[src/rtl/seq_shifter_if.sv]
// seq_shifter_if: request/result handshake bundle for the multi-cycle shifter
`timescale 1ns/1ps
interface seq_shifter_if #(
  parameter int n = 32
);
  localparam int SHW = $clog2(n);
  logic           in_valid;
  logic           in_ready;
  logic [n-1:0]   in_data;
  logic [SHW-1:0] in_shamt;
  logic [1:0]     in_mode;
  logic           out_valid;
  logic           out_ready;
  logic [n-1:0]   out_data;
  logic           out_overflow;
  logic           busy;
  modport master (
    output in_valid, in_data, in_shamt, in_mode, out_ready,
    input  in_ready, out_valid, out_data, out_overflow, busy
  );
  modport slave (
    input  in_valid, in_data, in_shamt, in_mode, out_ready,
    output in_ready, out_valid, out_data, out_overflow, busy
  );
endinterface

[src/rtl/seq_shifter.sv]
// seq_shifter: multi-cycle SLL/SRL/SRA/ROL unit moving at most STEP bits per cycle
`timescale 1ns/1ps
module seq_shifter #(
  parameter int n    = 32,
  parameter int STEP = 4
) (
  input logic           clk,
  input logic           reset,
  seq_shifter_if.slave  bus
);
  localparam int SHW = $clog2(n);
  localparam logic [1:0] SLL = 2'b00, SRL = 2'b01, SRA = 2'b10, ROL = 2'b11;
  typedef enum logic [1:0] {IDLE, BUSY, DONE} state_t;
  state_t         state_q, state_d;
  logic [n-1:0]   data_q, data_d;
  logic [1:0]     mode_q, mode_d;
  logic [SHW-1:0] rem_q, rem_d;
  logic           ovf_q, ovf_d;
  logic [SHW:0]   rem_ext, k, nk;
  logic [n-1:0]   sll, srl, sra, rol, spill, step_res;
  always_ff @(posedge clk or posedge reset) begin
    if (reset) begin
      state_q <= IDLE;
      data_q  <= '0;
      mode_q  <= SLL;
      rem_q   <= '0;
      ovf_q   <= 1'b0;
    end else begin
      state_q <= state_d;
      data_q  <= data_d;
      mode_q  <= mode_d;
      rem_q   <= rem_d;
      ovf_q   <= ovf_d;
    end
  end
  // SRA keeps data_q's MSB equal to the original sign, so it doubles as the fill bit
  always_comb begin
    rem_ext  = {1'b0, rem_q};
    k        = rem_ext < (SHW+1)'(STEP) ? rem_ext : (SHW+1)'(STEP);
    nk       = (SHW+1)'(n) - k;
    sll      = data_q << k;
    srl      = data_q >> k;
    sra      = srl | (data_q[n-1] ? ~({n{1'b1}} >> k) : '0);
    spill    = data_q >> nk;
    rol      = sll | spill;
    step_res = mode_q == SLL ? sll : mode_q == SRL ? srl : mode_q == SRA ? sra : rol;
  end
  always_comb begin
    state_d = state_q;
    data_d  = data_q;
    mode_d  = mode_q;
    rem_d   = rem_q;
    ovf_d   = ovf_q;
    unique case (state_q)
      IDLE: if (bus.in_valid && bus.in_ready) begin
        data_d  = bus.in_data;
        mode_d  = bus.in_mode;
        rem_d   = bus.in_shamt;
        ovf_d   = 1'b0;
        state_d = bus.in_shamt == '0 ? DONE : BUSY;
      end
      BUSY: begin
        data_d  = step_res;
        ovf_d   = ovf_q | (mode_q == SLL && |spill);
        rem_d   = rem_q - k[SHW-1:0];
        state_d = rem_d == '0 ? DONE : BUSY;
      end
      DONE: state_d = bus.out_ready ? IDLE : DONE;
      default: state_d = IDLE;
    endcase
  end
  always_comb begin
    bus.in_ready     = state_q == IDLE && !reset;
    bus.out_valid    = state_q == DONE;
    bus.busy         = state_q != IDLE;
    bus.out_data     = data_q;
    bus.out_overflow = ovf_q;
  end
endmodule
[src/flat_wrapper.sv]
// flat-port wrapper written by rule: the top's interface ports become plain ports
module seq_shifter_flat 
#(
  parameter int n    = 32,
  parameter int STEP = 4
)
  (clk, reset, bus_in_valid, bus_in_data, bus_in_shamt, bus_in_mode, bus_out_ready, bus_in_ready, bus_out_valid, bus_out_data, bus_out_overflow, bus_busy);
  seq_shifter_if #(.n(n)) bus_i ();
  input logic clk;
  input logic reset;
  input wire logic [$bits(bus_i.in_valid)-1:0] bus_in_valid;
  input wire logic [$bits(bus_i.in_data)-1:0] bus_in_data;
  input wire logic [$bits(bus_i.in_shamt)-1:0] bus_in_shamt;
  input wire logic [$bits(bus_i.in_mode)-1:0] bus_in_mode;
  input wire logic [$bits(bus_i.out_ready)-1:0] bus_out_ready;
  output wire logic [$bits(bus_i.in_ready)-1:0] bus_in_ready;
  output wire logic [$bits(bus_i.out_valid)-1:0] bus_out_valid;
  output wire logic [$bits(bus_i.out_data)-1:0] bus_out_data;
  output wire logic [$bits(bus_i.out_overflow)-1:0] bus_out_overflow;
  output wire logic [$bits(bus_i.busy)-1:0] bus_busy;
  assign bus_i.in_valid = bus_in_valid;
  assign bus_i.in_data = bus_in_data;
  assign bus_i.in_shamt = bus_in_shamt;
  assign bus_i.in_mode = bus_in_mode;
  assign bus_i.out_ready = bus_out_ready;
  assign bus_in_ready = bus_i.in_ready;
  assign bus_out_valid = bus_i.out_valid;
  assign bus_out_data = bus_i.out_data;
  assign bus_out_overflow = bus_i.out_overflow;
  assign bus_busy = bus_i.busy;
  seq_shifter #(.n(n), .STEP(STEP)) u_core (.clk(clk), .reset(reset), .bus(bus_i));
endmodule
[config.mk]
export PLATFORM = ihp-sg13g2
export DESIGN_NAME = seq_shifter_flat
export DESIGN_NICKNAME = d
export VERILOG_FILES = /design/src/rtl/seq_shifter_if.sv /design/src/rtl/seq_shifter.sv /design/src/flat_wrapper.sv
export SDC_FILE = /design/constraint.sdc
export NUM_CORES = 1
export LEC_CHECK = 0
export BUFFER_PORTS_ARGS = -buffer_cell sg13g2_buf_2
export CAP_MARGIN = 20
export CORE_ASPECT_RATIO = 1.1
export CORE_MARGIN = 25
export CORE_UTILIZATION = 50
export CTS_CLUSTER_SIZE = 5
export DETAILED_ROUTE_END_ITERATION = 6
export HOLD_SLACK_MARGIN = 0.02
export PLACE_DENSITY = 0.72
export RECOVER_POWER = 50
export SLEW_MARGIN = 20
export SYNTH_ARGS = -nofsm -noshare
export SYNTH_HDL_FRONTEND = slang
export SYNTH_SLANG_ARGS = --single-unit
[constraint.sdc]
create_clock -name clk -period 3.65 [get_ports clk]
set_input_delay 0.1825 -clock clk [delete_from_list [all_inputs] [get_ports clk]]
set_output_delay 0.1825 -clock clk [all_outputs]
set_load 0.01 [all_outputs]
==> impl_results.md <==
- All-Layer GR Usage: 9.635%
- Maximum clock frequency: 496.9 MHz
- Top cell by count, worst path: buf_1
- Unrepaired setup endpoints after global routing: no
- Clk sink count: 42
- Row cnt: 34
- Clock input transition at the sequential cells of the worst setup and hold paths: 0.05 ns
- Post-CTS setup buffers: 0
- First-pass GRT wire length: 34,620 µm
- Crit path time final: 2.012 ns
- Unique masters post-synth: 30
- Die Y: 180.6 µm
- Max-fanout violation count: 0
- Layout cell share with drive strength beyond 1: 8.143%
- Final Setup Violations: 0
- Post-Route WL: 22,170 µm
- Router iterations before antenna repair: 5
- H-tree lvl count: 3
- Pwr/cell area: 427.3 nW/µm²
- Final hold violations: 0
- Final Cycle Share: 55.14%
- Starting DRT DRC Count: 528
- CP max FO: 8
- Critical path's slowest cell: or3_1
- Cells along the critical path: or3_1 -> buf_1 -> buf_1 -> buf_1 -> buf_1 -> nor3_1 -> a21o_1 -> nand2_1 -> a221oi_1 -> nand3b_1
- Cell area after layout: 8459 µm²
- Fin nets: 739
- Slew HR: 84.46%
- VDD IR-drop max: 5.327 mV
- Die footprint: 30,480 µm²
- Seq/Total Area, Yosys: 26.53%
- Initial antenna violation count: 0
- Metal4 usage: 0.7101%
- CP Launch Type: flop
- Area growth, synth to finish: 9.053%
- Vias per cell: 7.480
- Crit-path max cell delay: 0.28 ns
- Ys flop type: dfrbpq_1
- Most crowded layer after global routing: Metal2
- Residual DRC: 0
- Post-synthesis register bit count: 42
- Clk_skew: 0.009255 ns
- Hold WC Path Type: in -> reg
- CTS tree: built
- Run status: completed
- Final GP Congestion: 0.5486
- IO Pins: 79
- Syn_nets: 646
- Average size of a mapped cell: 12.86 µm²
- Worst-margin pin slew: 0.3897 ns
- WL/cell: 31.68 µm
- N_diodes: 0
- Post-route ant nets: 0
- I/O Buffers: 78
- Initial Util: 51.11%
- Post-Synthesis Cells: 603
- Data required, critical path: 3.77 ns
- Placed cell areas: 8357 µm²
- DPL Wire Length: 17,280 µm
- Via Count: 5,236
- Metal2 Usage GRT: 23.71%
- Setup TNS: 0 ns
- Setup CP Type: reg -> reg
- Clock Tree Root: buf_4
- Arr. time, crit path: 2.14 ns
- R2r setup slk: 1.64 ns
- CTS buffer count: 9
- Lkg Pwr: 444.3 nW
- Clock Latency Late Sink: 0.25 ns
- N_taps: 0
- Die X: 168.8 µm
- Std-Cell Core Area: 15,180 µm²
- Total global routing overflow: 0
- Final Max Slew Viols: 0
- Metal3 global-route usage: 15.08%
- Vias in the first global route: 5,004
- Pin count of the biggest net entering global routing: 9
- Syn Std Cell Area: 7757 µm²
- CP endpoint kind: flop
- Clock buffer depth: 2
- Max_cap viols: 0
- Post-CTS sizing: 0
- Hold Buf Count CTS: 0
- Yosys Warn Count: 1
## cell usage in the layout, fill, tap and decap left out, types with 32 or more instances in the layout
cell type,synthesis,final
buf_1,49,125
o21ai_1,66,66
a21oi_1,64,64
a22oi_1,49,49
nand2_1,49,49
buf_2,29,44
dfrbpq_1,42,42
a221oi_1,40,40
nand3_1,36,36
a21o_1,34,34
mux2_1,32,32
## power breakdown
group	internal, W	switching (W)
Clock	0.0000958	0.000124
Combinational	0.000841	0.00139
Sequential	0.000943	0.000222
## worst max-delay path, delay by kind of cell, from the launching register on
family,cells,cell delay [ns]
compound gates,2,0.33
flops,1,0.23
simple gates,4,0.67
buf+inv,4,0.67
## worst paths after layout
path / start / to / depth (start not counted)
max: u_core.rem_q[3] / u_core.bus.out_data[6] / 10
min: bus_in_mode[1] / u_core.mode_q[1] / 2
max reg2reg: u_core.rem_q[3] / u_core.bus.out_data[6] / 10
min reg2reg: u_core.state_q[0] / u_core.rem_q[1] / 1
max in group asynchronous: reset / u_core.bus.out_data[11] / 5
min in group asynchronous: reset / u_core.rem_q[4] / 2
## cell families (layout without fill, tap and decap cells)
logic type	count (synthesis)	in the layout	synth area share (%)
and+or+nand+nor	172	172	19.35
AOI/OAI and AO/OA	253	253	35.12
buffers and inverters	103	200	11.02
muxes	33	33	7.979
DFF	42	42	26.53
## stage by stage
stage / hold WS [ns] / std cells / power [W] / setup slack, ns / util, %
6_report: 0.1318 / 700 / 0.003615 / 1.638 / 55.74
5_1_grt: 0.1106 / 700 / 0.003885 / 1.520 / 55.74
4_1_cts: 0.1177 / 700 / 0.003604 / 1.684 / 56.15
3_5_place_dp: 0.2998 / 685 / 0.003373 / 1.740 / 55.07
3_3_place_gp: 0.2919 / 685 / 0.003341 / 1.756 / 55.07
2_1_floorplan: 0.3021 / 603 / 0.002751 / 2.392 / -
## synth_stat cells, types with 15 or more instances
cell       n  share of area [%]
mux2_1    32                7.5
dfrbpq_1  42                 27
buf_2     29                3.4
inv_1     16                1.1
buf_1     49                4.6
a21o_1    34                5.6
o21ai_1   66                7.7
nand2_1   49                4.6
a21oi_1   64                7.5
nand2b_1  15                1.8
nand3_1   36                4.2
nor2_1    21                2.0
a221oi_1  40                7.5
a22oi_1   49                6.9
## per-layer routing
| metal | up-vias | routed length [µm] |
|---|---|---|
| Metal5 | - | 105 |
| Metal4 | 17 | 1880 |
| Metal3 | 378 | 10000 |
| Metal2 | 2396 | 10180 |
| Metal1 | 2445 | - |
## sequential cells by signal, summed over array words and instances (netlist names)
signal	count
u_core.state_q	2
u_core.mode_q	2
u_core.rem_q	5
u_core.bus.out_overflow	1
u_core.bus.out_data	32
## final cells by class
type,count,area [µm²]
fillers,946,6717
multi-input cells,458,4844
flip-flops and latches,42,2058
repair buffers,169,1306
clock buffers,9,130.6
inverters,16,87.09
clock inverters,6,32.66
(Power assumes the default switching activity.)
